===== src/rtl/pedestrian_request_controller_pkg.sv =====
// Shared definitions for the pedestrian request controller: signal codes,
// FSM state encoding and default timing constants.
package pedestrian_request_controller_pkg;

   localparam int unsigned DEFAULT_TICKS_PER_SEC = 5000;
   localparam int unsigned DEBOUNCE_CNT_W        = 4;

   typedef logic [1:0] ped_code_t;

   localparam ped_code_t PED_HAND  = 2'b00;
   localparam ped_code_t PED_FLASH = 2'b01;
   localparam ped_code_t PED_WALK  = 2'b10;

   typedef enum logic [2:0] {
      ST_IDLE    = 3'd0,
      ST_REQUEST = 3'd1,
      ST_WALK    = 3'd2,
      ST_FLASH   = 3'd3,
      ST_DONE    = 3'd4
   } ped_state_t;

endpackage


===== src/rtl/pedestrian_request_controller_second_timer.sv =====
// second_timer: prescaler plus seconds counter; load clears both and captures
// max(loadTime,1) as the interval; counting holds once the interval expires.
module second_timer
   import pedestrian_request_controller_pkg::*;
#(
   parameter int unsigned TICKS_PER_SEC = DEFAULT_TICKS_PER_SEC,
   parameter int unsigned TIME_W        = 6
) (
   input  logic              clk,
   input  logic              reset,
   input  logic              load,
   input  logic [TIME_W-1:0] loadTime,
   output logic              expired_c
);

   localparam int unsigned PRE_W = (TICKS_PER_SEC > 1) ? $clog2(TICKS_PER_SEC) : 1;
   localparam logic [PRE_W-1:0] PRE_LAST = PRE_W'(TICKS_PER_SEC - 1);

   logic [PRE_W-1:0]  prescale;
   logic [TIME_W-1:0] seconds;
   logic [TIME_W-1:0] limit;

   assign expired_c = (prescale == PRE_LAST) && (seconds == limit - TIME_W'(1));

   always_ff @(posedge clk) begin
      if (reset) begin
         prescale <= '0;
         seconds  <= '0;
         limit    <= TIME_W'(1);
      end else if (load) begin
         prescale <= '0;
         seconds  <= '0;
         limit    <= (loadTime == '0) ? TIME_W'(1) : loadTime;
      end else if (!expired_c) begin
         if (prescale == PRE_LAST) begin
            prescale <= '0;
            seconds  <= seconds + TIME_W'(1);
         end else begin
            prescale <= prescale + PRE_W'(1);
         end
      end
   end

endmodule


===== src/rtl/pedestrian_request_controller.sv =====
// Pedestrian crossing request controller with timed WALK / flashing-hand phases.
// Optional macro PED_DEBOUNCE_EN adds a 16-sample debounce after the synchronizer.
module pedestrian_request_controller
   import pedestrian_request_controller_pkg::*;
#(
   parameter int unsigned TICKS_PER_SEC = DEFAULT_TICKS_PER_SEC,
   parameter int unsigned TIME_W        = 6
) (
   input  logic              clk,
   input  logic              reset,
   input  logic              button,
   input  logic [TIME_W-1:0] walkTime,
   input  logic [TIME_W-1:0] handTime,
   input  logic              grant,
   output logic              req,
   output logic              done,
   output logic [1:0]        pedControl
);

   ped_state_t        state, nextState;
   logic              btnMeta, btnSync, btnClean, btnPrev, btnRise;
   logic              pending;
   logic              timerLoad, timerExpired;
   logic [TIME_W-1:0] timerTime;
   logic              reqNext, doneNext;
   ped_code_t         pedNext;

   always_ff @(posedge clk) begin
      if (reset) begin
         btnMeta <= 1'b0;
         btnSync <= 1'b0;
      end else begin
         btnMeta <= button;
         btnSync <= btnMeta;
      end
   end

`ifdef PED_DEBOUNCE_EN
   logic [DEBOUNCE_CNT_W-1:0] dbCnt;

   // Accept a new level only after 16 consecutive samples that disagree with the current one
   always_ff @(posedge clk) begin
      if (reset) begin
         btnClean <= 1'b0;
         dbCnt    <= '0;
      end else if (btnSync == btnClean) begin
         dbCnt <= '0;
      end else if (dbCnt == {DEBOUNCE_CNT_W{1'b1}}) begin
         btnClean <= btnSync;
         dbCnt    <= '0;
      end else begin
         dbCnt <= dbCnt + DEBOUNCE_CNT_W'(1);
      end
   end
`else
   assign btnClean = btnSync;
`endif

   assign btnRise = btnClean & ~btnPrev;

   // Clearing on IDLE->REQUEST wins: an edge then is the same request
   always_ff @(posedge clk) begin
      if (reset) begin
         btnPrev <= 1'b0;
         pending <= 1'b0;
      end else begin
         btnPrev <= btnClean;
         if (state == ST_IDLE && pending)
            pending <= 1'b0;
         else if (btnRise && state != ST_REQUEST)
            pending <= 1'b1;
      end
   end

   always_ff @(posedge clk) begin
      if (reset) begin
         state      <= ST_IDLE;
         req        <= 1'b0;
         done       <= 1'b0;
         pedControl <= PED_HAND;
      end else begin
         state      <= nextState;
         req        <= reqNext;
         done       <= doneNext;
         pedControl <= pedNext;
      end
   end

   always_comb begin
      nextState = state;
      case (state)
         ST_IDLE:    if (pending) nextState = ST_REQUEST;
         ST_REQUEST: if (grant) nextState = ST_WALK;
         ST_WALK:    if (!grant) nextState = ST_DONE;
                     else if (timerExpired) nextState = ST_FLASH;
         ST_FLASH:   if (!grant || timerExpired) nextState = ST_DONE;
         ST_DONE:    nextState = ST_IDLE;
         default:    nextState = ST_IDLE;
      endcase
      timerLoad = (nextState != state);
      timerTime = (nextState == ST_WALK) ? walkTime : handTime;
   end

   // Outputs are registered from the upcoming state so they align with it
   always_comb begin
      reqNext  = 1'b0;
      doneNext = 1'b0;
      pedNext  = PED_HAND;
      case (nextState)
         ST_REQUEST: reqNext = 1'b1;
         ST_WALK: begin
            reqNext = 1'b1;
            pedNext = PED_WALK;
         end
         ST_FLASH: begin
            reqNext = 1'b1;
            pedNext = PED_FLASH;
         end
         ST_DONE:    doneNext = 1'b1;
         default:    ;
      endcase
   end

   second_timer #(
      .TICKS_PER_SEC(TICKS_PER_SEC),
      .TIME_W       (TIME_W)
   ) uTimer (
      .clk      (clk),
      .reset    (reset),
      .load     (timerLoad),
      .loadTime (timerTime),
      .expired_c(timerExpired)
   );

endmodule


===== config.mk =====
export PLATFORM = asap7
export DESIGN_NAME = pedestrian_request_controller
export DESIGN_NICKNAME = d
export VERILOG_FILES = /design/src/rtl/pedestrian_request_controller_pkg.sv /design/src/rtl/pedestrian_request_controller_second_timer.sv /design/src/rtl/pedestrian_request_controller.sv
export SDC_FILE = /design/constraint.sdc
export NUM_CORES = 1
export LEC_CHECK = 0
export ABC_AREA = 1
export BUFFER_PORTS_ARGS = -buffer_cell BUFx2_ASAP7_75t_R
export CORE_ASPECT_RATIO = 2
export CORE_MARGIN = 2
export CORE_UTILIZATION = 50
export CORNER = BC
export DETAILED_ROUTE_END_ITERATION = 6
export GPL_ROUTABILITY_DRIVEN = 0
export GPL_TIMING_DRIVEN = 0
export PLACE_DENSITY_LB_ADDON = 0.05
export REMOVE_ABC_BUFFERS = 1
export SLEW_MARGIN = 20
export SYNTH_ARGS = -nofsm -noshare
export SYNTH_HDL_FRONTEND = slang
export SYNTH_SLANG_ARGS = --single-unit

===== constraint.sdc =====
# times in ps, capacitances in fF
create_clock -name clk -period 340 [get_ports clk]
set_input_delay 17 -clock clk [delete_from_list [all_inputs] [get_ports clk]]
set_output_delay 17 -clock clk [all_outputs]
set_load 0.5 [all_outputs]

## After elaboration in Yosys (flattened, before gate mapping)

Cells that the tools add are included.

| word-level totals | value |
|---|---|
| input bits | 16 |
| output and inout port bits | 4 |
| register bits after elaboration | 36 |
| word-level logic and storage cells | 51 |

| operators by class | value |
|---|---|
| reductions and logical operators | 11 |
| bitwise gates (word level) | 3 |
| add/subtract/negate cells | 3 |
| equal/unequal tests | 11 |
| muxes and demuxes | 12 |

Operator list:

| cell | number |
|---|---|
| $mux 3 | 5 |
| $add 13x1->13 const B | 1 |
| $eq 13x13->1 const B | 1 |
| $mux 13 | 1 |
| $eq 3x2->1 const B | 4 |
| $mux 6 | 2 |
| $pmux 3 s4 | 1 |
| $add 6x1->6 const B | 1 |
| $eq 3x1->1 const B | 2 |
| $eq 6x6->1 | 1 |
| $logic_not 6->1 | 1 |
| $sub 6x1->6 const B | 1 |
| $pmux 2 s2 | 1 |
| $reduce_or 2->1 | 2 |
| $eq 3x3->1 const B | 1 |
| $logic_and 1x1->1 | 3 |
| $logic_not 3->1 | 1 |
| $ne 3x1->1 const B | 1 |
| $ne 3x3->1 | 1 |
| $reduce_or 3->1 | 1 |
| $mux 1 | 2 |
| $not 1->1 | 2 |
| $reduce_and 2->1 | 1 |
| $and 1x1->1 | 1 |
| 2 further kinds | 2 |

## Longest topological paths before layout

Gate-level depths: netlist (run 1).

| depth | value |
|---|---|
| word-level depth | 10 |
| mapped depth | 16 |
| gate-level depth less buffers | 16 |

## Hierarchy

From an unflattened synthesis (run 1), not the netlist that was laid out.

| second synthesis, totals | value |
|---|---|
| cell total of the unflattened synthesis | 266 |
| area, all modules | 33.971 um^2 |

By module, submodules not included:

| module | cells each | area each (um^2) | seq. area each (um^2) | instances |
|---|---|---|---|---|
| second_timer | 188 | 24.159 | 7.290 | 1 |
| pedestrian_request_controller | 78 | 9.812 | 2.916 | 1 |

## Least setup slack after synthesis (run 1)

OpenSTA, ideal clock, no wires.

| timing path | value |
|---|---|
| path kind | reg2reg |
| start | register uTimer.limit[1] |
| end | register uTimer.seconds[5] |
| path buffers | 0 |
| slack | 49.7 ps |
| clock period less this slack | 290.3 ps |
| data required time | 324.8 ps |
| arrival time | 275.0 ps |
| library setup time | 15.2 ps |
| stages on the path, launching flop included | 16 |
| cell sequence | DFFHQNx1 > NAND2x2 > NOR2x2 > NAND2x2 > NAND2x1 > XOR2x2 > NOR2x2 > NAND2x1 > NAND2x2 > NOR2x2 > NAND2x1 > NOR2x1 > AND2x2 > NAND2x1 > XNOR2x2 > NOR2x2 |

| between the ends | value |
|---|---|
| cells in the longest elaborated chain, start to end | 8 |
| elaborated cells between the ends (all ways) | 12 |
| classes of those cells | add/sub (1); eq/ne (2); mux (4); bitwise (1); reduce/logical (4) |

RTL lines:

| element | line | source |
|---|---|---|
| start, declared | pedestrian_request_controller_second_timer.sv:21 | `logic [TIME_W-1:0] limit;` |
| start signal, assigned | pedestrian_request_controller_second_timer.sv:33 | `limit <= (loadTime == '0) ? TIME_W'(1) : loadTime;` |
| $sub 6x1->6 * | pedestrian_request_controller_second_timer.sv:23 | `assign expired_c = (prescale == PRE_LAST) && (seconds == limit - TIME_W'(1));` |
| $eq 6x6->1 * | pedestrian_request_controller_second_timer.sv:23 |  |
| $logic_and 1x1->1 * | pedestrian_request_controller_second_timer.sv:23 |  |
| $mux 3 / $logic_or 1x1->1 (equally long branches) | pedestrian_request_controller.sv:95, pedestrian_request_controller.sv:96 |  |
| $mux 3 (on tied branches) | pedestrian_request_controller.sv:94, pedestrian_request_controller.sv:96 |  |
| $pmux 3 s4 | pedestrian_request_controller.sv:91 | `case (state)` |
| $ne 3x3->1 | pedestrian_request_controller.sv:100 | `timerLoad = (nextState != state);` |
| $reduce_or 2->1 (no source line) | -- |  |
| end signal, assigned | pedestrian_request_controller_second_timer.sv:37 | `seconds <= seconds + TIME_W'(1);` |
| end, declared | pedestrian_request_controller_second_timer.sv:20 | `logic [TIME_W-1:0] seconds;` |

Every way passes the cells marked *; elsewhere a longest branch is shown, timed or not.
A chain may end at the register's enable or synchronous reset.

## Worst setup path after layout (run 1)

| timing path | value |
|---|---|
| start | register uTimer.limit[1] |
| end | register uTimer.prescale[12] |

| between the ends | value |
|---|---|
| cells in the longest elaborated chain, start to end | 8 |
| elaborated cells between the ends (all ways) | 10 |
| classes of those cells | add/sub (1); eq/ne (2); mux (4); reduce/logical (3) |

RTL lines:

| element | line | source |
|---|---|---|
| $sub 6x1->6 * | pedestrian_request_controller_second_timer.sv:23 |  |
| $eq 6x6->1 * | pedestrian_request_controller_second_timer.sv:23 |  |
| $logic_and 1x1->1 * | pedestrian_request_controller_second_timer.sv:23 |  |
| $mux 3 / $logic_or 1x1->1 (equally long branches) | pedestrian_request_controller.sv:95, pedestrian_request_controller.sv:96 |  |
| $mux 3 (on tied branches) | pedestrian_request_controller.sv:94, pedestrian_request_controller.sv:96 |  |
| $pmux 3 s4 | pedestrian_request_controller.sv:91 |  |
| $ne 3x3->1 | pedestrian_request_controller.sv:100 |  |
| $reduce_or 2->1 (no source line) | -- |  |
| end signal, assigned | pedestrian_request_controller_second_timer.sv:39 | `prescale <= prescale + PRE_W'(1);` |
| end, declared | pedestrian_request_controller_second_timer.sv:19 | `logic [PRE_W-1:0] prescale;` |

Marks and branches as above.

==> flow_summary.toml, run 1 <==
[power]
combPwrFrac_pct = 19.8
cellPowerDensity_nw_per_um2 = 10600
p_switching_uw = 108
pwr-share-seq_pct = 42.6
p_int_uw = 288
p_clk_share_pct = 37.6
power_leakage_uw = 0.0233
swShare_pct = 27.3
irDropWorstVdd_mv = 6.70

[die]
dieArea_sq_um = 149
ios = 20
die_y_um = 15.4
coreArea_sq_um = 62.2
die_width_um = 9.68
rows = 41
start_util_pct = 51.9

[worst_setup_path]
crit_fanout = 19
worst_ep_arrival_time_ps = 348
cpLargestDelayFamily = "simple AND/OR/NAND/NOR gates"
worstPathCellList = "NAND2x2 > XOR2x1 > XOR2x1 > NOR2x1 > NAND2x1 > OAI21x1 > AND2x2 > NOR2x2 > NOR2x1 > OAI21x1 > NOR2x2 > OA211x2"
r2r_setup_slack_ps = 32
end_kind = "register"
max_stage_delay_ps = 54
crit_slowest_cell = "DFFHQNx1"
cp.required_ps = 380
path_class = "register to register"
startpoint = "uTimer.limit[1]$_SDFFE_PP0P_"
critPathBufInv = 0
r2r-start = "uTimer.limit[1]$_SDFFE_PP0P_"
critPathLaunchType = "register"

[route]
first_pass_iters = 3
drt_first_iter_violations = 38
route.detailed.drc = 0
dr_total_vias = 2023
wl_per_cell_um = 1.45
drt_wl_total_um = 539
via_per_inst = 5.42
drtAntennaViolNets = 0

[synth]
syn_area_per_cell_sq_um = 0.125
synth_warnings = 1
ys_ff_latch = 35
syn_area_sq_um = 32.3
synth_cells = 259
synth.distinct_cells = 31
synth-seq-area-share_pct = 31.6

[cts]
cts_tree = "done"
cts_root_buf = "BUFx4"
cts_sinks = 35
numCtsBuffers = 5
path_clk_slew_ps = 16
cts_setup_buffers = 0
cts_max_level = 2
insertion_delay_ps = 42
clock_path_buffers = 2

[sta]
tightestPinTransition_ps = 64.8
hold_ws_ps = 1.49
tns_ps = 0
max_freq_mhz = 3240
setup_viol = 0
skew_ps = 2.74
final_hold_viol_count = 0
period_share_pct = 90.6
rsz0062_at_grt = "false"
relSlewSlack_pct = 79.8
slew_violations = 0
fin_crit_ps = 308

[placement]
portBuffers = 19
dp_hpwl_um = 457

[global_routing]
track_usage_pct = 4.77
grtUsagem4_pct = 2.05
grt_pass1_wl_um = 894
use_m3_pct = 12.0
grt_max_degree = 20
grt_pass1_vias = 2085
use_m2_pct = 6.98
overflow = 0
globalRoute.busiestLayer = "M3"

[final_layout]
nNetsFinal = 306
drive_above_1_share_pct = 30.9
area_growth_pct = 16.4
diodes = 0

[worst_hold_path]
min_from = "handTime[3]"
hold_path_class = "input pin to register"

[outcome]
status = "completed"

[job]
drv_cap = 0
==> path summary, 6_finish.rpt <==
kind	to	cells after the start
max	uTimer.prescale[12]$_SDFFE_PP0N_	12
min	uTimer.limit[3]$_SDFFE_PP0P_	5
max reg2reg	uTimer.prescale[12]$_SDFFE_PP0N_	12
min reg2reg	btnClean$_SDFF_PP0_	1
==> metrics by stage <==
stage	area (sq um)	worst slack [ps]	util, %	total power, uW	cells
floorplan	32.0	49.3	-	240	257
global placement	35.8	27.0	57.6	252	358
detailed placement	35.8	24.6	57.6	252	358
CTS	37.5	29.8	60.4	400	373
global route	37.5	16.3	60.4	407	373
finish	37.5	31.8	60.4	397	373
==> cell usage in the layout, fill, tap and decap left out <==
| master | n |
|---|---|
| INVx1 | 50 |
| DFFHQNx1 | 35 |
| BUFx2 | 26 |
| NOR2x1 | 23 |
| NAND2x1 | 23 |
| OAI21x1 | 15 |
| AND2x2 | 14 |
| AND3x1 | 13 |
| AO21x1 | 10 |
| NAND2x2 | 7 |
| XOR2x2 | 7 |
| AOI21x1 | 7 |
| NAND3x1 | 7 |
| OA21x2 | 7 |
| NOR2x2 | 6 |
| OA211x2 | 5 |
| OAI22x1 | 5 |
| AND3x4 | 5 |
| BUFx4 | 5 |
| XOR2x1 | 3 |
| BUFx12 | 3 |
| AND4x1 | 2 |
| XNOR2x1 | 2 |
| NOR3x1 | 2 |
| AND5x1 | 2 |
| NAND3x2 | 1 |
| AOI22x1 | 1 |
| INVx3 | 1 |
| XNOR2x2 | 1 |
| OR4x1 | 1 |
| AND2x4 | 1 |
| OR2x2 | 1 |
==> power by group through the flow <==
stage          clock network (uW)  logic, uW  registers (uW)
6_report                      149       78.5             169
5_1_grt                       155       82.3             169
4_1_cts                       151       79.4             169
3_5_place_dp                    0       77.6             175
3_3_place_gp                    0       77.2             175
2_1_floorplan                   0       65.8             174
==> flip-flops by register name (all words and copies together) (netlist names) <==
signal           count
done                 1
btnClean             1
pedControl           2
uTimer.seconds       6
pending              1
state                2
uTimer.limit         6
uTimer.prescale     13
btnMeta              1
req                  1
btnPrev              1
==> layer usage <==
| metal | vias up | wire length, um |
|---|---|---|
| M7 | - | 0 |
| M6 | 0 | 0 |
| M5 | 0 | 14 |
| M4 | 13 | 32 |
| M3 | 47 | 328 |
| M2 | 1086 | 164 |
| M1 | 877 | - |
==> cell families after synthesis <==
kind of cell	synth area share (%)
simple gates	36.6
buf+inv	7.68
xor+xnor	6.69
compound gates	17.4
flops	31.6
==> area by class of cell <==
| type | count | area [sq um] |
|---|---|---|
| Timing Repair Buffer | 26 | 1.90 |
| Sequential cell | 35 | 10.2 |
| Fill cell | 367 | 24.6 |
| Multi-Input combinational cell | 171 | 19.6 |
| Inverter | 51 | 2.26 |
| Clock buffer | 8 | 1.21 |
| Tap cell | 82 | 2.39 |
==> cell usage after synthesis <==
cell	n	share of area, %
INVx3	1	0.23
OA21x2	7	2.2
NAND3x1	7	3.5
NAND2x1	23	6.2
OAI21x1	15	5.4
OAI22x1	5	2.3
INVx1	50	6.8
AND2x4	1	0.45
AOI21x1	7	2.5
OR4x1	1	0.32
AND4x1	2	0.63
OA211x2	5	1.8
NOR2x1	23	6.2
XOR2x1	3	1.6
AND3x4	5	3.2
AND5x1	2	0.72
NOR3x1	2	0.99
NAND3x2	1	0.90
DFFHQNx1	35	32
OR2x2	1	0.27
AO21x1	10	2.7
BUFx6f	1	0.45
XNOR2x2	1	0.50
AND3x1	13	3.5
BUFx2	1	0.23
XNOR2x1	2	1.1
AOI22x1	1	0.45
NOR2x2	6	2.7
NAND2x2	7	3.2
AND2x2	14	3.8
XOR2x2	7	3.5
==> what timing repair did <==
action | CTS | global route
gates resized for setup | 0 | 0
hold endpoints to repair | 10 | 0
hold buffers | 7 | 0
==> tightest hold or removal path, delay by kind of cell <==
family | cells | cell delay, ps
simple gates | 1 | 8
compound gates | 2 | 11
buf+inv | 2 | 19
Note: power is estimated with default switching activity, not from simulation.
==> run 2: changes to the inputs <==
Settings changed: CORE_UTILIZATION 50 to 40.
==> run 2 against run 1 <==
Hold slack lost 0.33 ps; core utilization is 12 points lower; cell area is 0.27% lower; register-to-register slack got worse by 8 ps; largest power group unchanged.
==> flow_summary.toml, run 2 (synthesis gave the netlist of run 1 again) <==
[outcome]
status = "completed"

[cts]
path_clk_slew_ps = 15
cts_max_level = 2
cts_tree = "done"
cts_root_buf = "BUFx4"
clock_path_buffers = 2
post_cts_resized = 0
cts_sinks = 35
cts_setup_buffers = 0
numCtsBuffers = 5
insertion_delay_ps = 41

[worst_setup_path]
crit_slowest_cell = "DFFHQNx1"
r2r_setup_slack_ps = 24
cpLargestDelayFamily = "simple AND/OR/NAND/NOR gates"
critPathBufInv = 1
rr_worst_depth = 14
crit_fanout = 19
cpMostUsedCell = "NOR2x2"
max_stage_delay_ps = 53
worstPathCellList = "NAND2x2 > NOR2x2 > NAND2x2 > AOI21x1 > NOR2x1 > NAND2x1 > OAI21x1 > AND2x2 > NOR2x2 > NOR2x1 > OAI21x1 > NOR2x2 > INVx3 > OAI22x1"
r2r-start = "uTimer.limit[1]$_SDFFE_PP0P_"
worst_ep_arrival_time_ps = 346
end_kind = "register"
rr_endpoint = "uTimer.limit[2]$_SDFFE_PP0P_"
critPathLaunchType = "register"
cp.required_ps = 370
path_class = "register to register"

[global_routing]
track_usage_pct = 4.20
grt_max_degree = 20
grt_pass1_vias = 2065
grt_pass1_wl_um = 934
overflow = 0

[final_layout]
top_regs = "uTimer.prescale x13, uTimer.limit x6, uTimer.seconds x6"
multi_input_area_sq_um = 19.6
nNetsFinal = 306
area_growth_pct = 16.0
layout_commonest_cell = "INVx1"
top_register = "uTimer.prescale"
nFillCells = 432
layout_common_cells = "INVx1, DFFHQNx1, BUFx2"
drive_above_1_share_pct = 30.9
ff_latch_area_sq_um = 10.2
diodes = 0
largest_register_ffs = 13
final_cells = 383

[sta]
max_freq_mhz = 3170
tightestPinTransition_ps = 71.3
relSlewSlack_pct = 77.7
rsz0062_at_grt = "false"
final_hold_viol_count = 0
slew_violations = 0
period_share_pct = 92.9
tns_ps = 0
skew_ps = 2.13
fin_crit_ps = 316
setup_viol = 0

[power]
swShare_pct = 30.0
irDropWorstVdd_mv = 1.81
p_int_uw = 247
p_switching_uw = 106
power_leakage_uw = 0.0229
cellPowerDensity_nw_per_um2 = 9430
pwr-share-seq_pct = 47.9
p_clk_share_pct = 29.8
combPwrFrac_pct = 22.3

[route]
drt_first_iter_violations = 22
via_per_inst = 5.25
dr_total_vias = 2010
drt_wl_total_um = 560
first_pass_iters = 3
drtAntennaViolNets = 0
route.detailed.drc = 0
wl_per_cell_um = 1.46

[worst_hold_path]
min_from = "handTime[3]"
whs_endpoint = "uTimer.limit[3]$_SDFFE_PP0P_"
hold_path_class = "input pin to register"
min_path_cells = 5

[placement]
dp_hpwl_um = 479
portBuffers = 19
dp.cells = 368

[die]
dieArea_sq_um = 173
die_y_um = 16.7
die_width_um = 10.4
rows = 46
ios = 20
start_util_pct = 41.5
coreArea_sq_um = 77.8

[job]
drv_cap = 0
## run 2: cell types whose count changed in the layout (fill, tap and decap cells not counted)
cell,change
BUFx12,-3
BUFx2,+1
BUFx4f,+2
## run 2: what timing repair did
item / in CTS / in global routing
setup endpoints to repair: 0 / 0
endpoints found under the hold margin: 10 / 0
hold buffers: 7 / 0
## run 2: layout make-up
type / instances / share of cell area (%)
multi-input cells: 171 / 52.3
flip-flops and latches: 35 / 27.3
inverters: 51 / 6.04
clock buffers: 8 / 2.18
well taps: 92 / 7.17
repair buffers: 26 / 5.06
## run 2: worst min-delay path, delay by kind of cell
| kind | cells | cell delay [ps] |
|---|---|---|
| buf+inv | 2 | 19 |
| simple gates | 1 | 8 |
| compound gates | 2 | 11 |
## run 2: metal layers
metal | up-vias | routed length (um) | GRT usage [%]
M1 | 879 | - | -
M2 | 1074 | 175 | 6.34
M3 | 43 | 337 | 10.3
M4 | 14 | 32 | 1.86
M5 | 0 | 14 | 1.58
M6 | 0 | 0 | 0
M7 | - | 0 | 0
## run 2: through the flow
step / hold WS [ps] / util [%] / area, sq um / total power [uW] / setup WS (ps)
after floorplan: 12.2 / - / 32.0 / 240 / 49.3
after global placement: 31.0 / 46.4 / 36.1 / 252 / 21.1
after detailed placement: 30.9 / 46.4 / 36.1 / 253 / 19.5
after CTS: 0.0698 / 48.1 / 37.4 / 358 / 24.9
after global routing: 0.237 / 48.1 / 37.4 / 366 / 10.4
final: 1.16 / 48.1 / 37.4 / 353 / 24.2
## run 2: power groups by stage
| stage | registers [uW] | logic [uW] | clock network, uW |
|---|---|---|---|
| floorplan | 174 | 65.8 | 0 |
| detailed placement | 175 | 77.9 | 0 |
| finish | 169 | 78.9 | 105 |
| global route | 169 | 83.0 | 114 |
| global placement | 175 | 77.7 | 0 |
| CTS | 169 | 79.7 | 109 |
## run 2: how the worst max path moves through the flow
stage                                                  end  cells after the start                         start
final                         uTimer.limit[2]$_SDFFE_PP0P_                     14  uTimer.limit[1]$_SDFFE_PP0P_
after global routing          uTimer.limit[2]$_SDFFE_PP0P_                     14  uTimer.limit[1]$_SDFFE_PP0P_
after CTS                     uTimer.limit[2]$_SDFFE_PP0P_                     14  uTimer.limit[1]$_SDFFE_PP0P_
after detailed placement      uTimer.limit[2]$_SDFFE_PP0P_                     13  uTimer.limit[1]$_SDFFE_PP0P_
after global placement    uTimer.prescale[12]$_SDFFE_PP0N_                     12  uTimer.limit[1]$_SDFFE_PP0P_
after floorplan               uTimer.limit[0]$_SDFFE_PP1P_                     13  uTimer.limit[1]$_SDFFE_PP0P_
==> run 3: changes to the inputs <==
Settings changed: RECOVER_POWER set to 100.
==> run 3 against run 2 <==
First-iteration DRC count is 4.5% lower; clock skew is 0.12 ps higher; sequential share of layout area is 0.14 points higher; cell area is 0.51% lower; power hardly changed; global-route usage stayed put; largest cell class unchanged; largest power group unchanged.
==> flow_summary.toml, run 3 (synthesis gave the netlist of run 1 again) <==
[outcome]
status = "completed"

[route]
dr_total_vias = 1999
first_pass_iters = 3
drt_wl_total_um = 562
route.detailed.drc = 0
via_per_inst = 5.22
drt_first_iter_violations = 21
wl_per_cell_um = 1.47
drtAntennaViolNets = 0

[final_layout]
largest_register_ffs = 13
area_growth_pct = 15.5
layout_commonest_cell = "INVx1"
top_register = "uTimer.prescale"
stdcell_area_sq_um = 37.3
top_regs = "uTimer.prescale x13, uTimer.limit x6, uTimer.seconds x6"
diodes = 0
layout_common_cells = "INVx1, DFFHQNx1, BUFx2"
final_cells = 383
drive_above_1_share_pct = 30.2
nNetsFinal = 306

[sta]
tns_ps = 0
fin_crit_ps = 318
rsz0062_at_grt = "false"
tightestPinTransition_ps = 71.0
period_share_pct = 93.6
finalWorstSetupSlack_ps = 21.9
relSlewSlack_pct = 77.8
max_freq_mhz = 3140
setup_viol = 0
final_hold_viol_count = 0
slew_violations = 0
skew_ps = 2.25

[cts]
clock_path_buffers = 2
cts_setup_buffers = 0
cts_sinks = 35
numCtsBuffers = 5
cts_max_level = 2
insertion_delay_ps = 42
cts_tree = "done"
cts_root_buf = "BUFx4"
path_clk_slew_ps = 15

[die]
dieArea_sq_um = 173
start_util_pct = 41.5
die_width_um = 10.4
coreArea_sq_um = 77.8
ios = 20
rows = 46
die_y_um = 16.7

[placement]
dp.cells = 368
portBuffers = 19
pre_cts_ws_ps = 19.5
dpl_cell_area_sq_um = 36.1
dp_hpwl_um = 479

[global_routing]
track_usage_pct = 4.20
grt_max_degree = 20
overflow = 0
grt_pass1_wl_um = 934
grt_pass1_vias = 2065

[power]
cellPowerDensity_nw_per_um2 = 9470
p_int_uw = 247
p_clk_share_pct = 29.9
irDropWorstVdd_mv = 1.81
p_switching_uw = 106
pwr-share-seq_pct = 47.8
power_leakage_uw = 0.0227
combPwrFrac_pct = 22.3
swShare_pct = 30.0

[worst_hold_path]
hold_path_class = "input pin to register"

[worst_setup_path]
crit_fanout = 19
cp.required_ps = 375
critPathLaunchType = "register"
worst_ep_arrival_time_ps = 353
path_class = "register to register"
end_kind = "register"

[job]
drv_cap = 0
==> run 3: final timing paths <==
kind                           startpoint                           end  slack [ps]  cells after the start
max          uTimer.limit[2]$_SDFFE_PP0P_  uTimer.limit[0]$_SDFFE_PP1P_          22                     14
min                           handTime[3]  uTimer.limit[3]$_SDFFE_PP0P_         0.9                      5
max reg2reg  uTimer.limit[2]$_SDFFE_PP0P_  uTimer.limit[0]$_SDFFE_PP1P_          22                     14
min reg2reg            btnMeta$_SDFF_PP0_           btnClean$_SDFF_PP0_          34                      1
==> run 3: per-layer routing <==
metal / routed length [um] / GRT usage (%)
M6: 0 / 0
M2: 178 / 6.34
M7: 0 / 0
M4: 31 / 1.86
M5: 14 / 1.58
M3: 337 / 10.3
==> run 3: final cells by class <==
class / instances / area (sq um)
clock buffers: 8 / 0.816
fillers: 433 / 40.5
inverters: 51 / 2.26
multi-input cells: 171 / 19.4
flip-flops and latches: 35 / 10.2
well taps: 92 / 2.68
repair buffers: 26 / 1.90
==> run 3: stage by stage <==
step	power (uW)	utilization (%)	hold WS [ps]
2_1_floorplan	240	-	12.2
3_3_place_gp	252	46.4	31.0
3_5_place_dp	253	46.4	30.9
4_1_cts	358	48.1	0.0698
5_1_grt	366	47.9	0.237
6_report	353	47.9	0.936
==> run 3: what timing repair did <==
item,CTS,global route
hold buffers,7,0
hold endpoints to repair,10,0
endpoints found under the setup margin,0,0
gates resized for setup,0,0
==> run 3: power by group through the flow <==
stage | sequential [uW] | combinational, uW | clock (uW)
finish | 169 | 78.7 | 105
global route | 169 | 82.7 | 114
CTS | 169 | 79.7 | 109
detailed placement | 175 | 77.9 | 0
global placement | 175 | 77.7 | 0
floorplan | 174 | 65.8 | 0
==> run 3: worst max-delay path, stage by stage (launching register included) <==
cell,delay [ps]
DFFHQNx1,50
NAND2x1,28
INVx1,11
NAND2x1,18
NAND2x1,9
XOR2x2,29
NOR3x1,14
NAND2x2,11
NAND3x1,14
NAND2x2,21
NOR2x1,12
OAI21x1,17
NOR2x2,30
AND2x2,29
AOI21x1,9
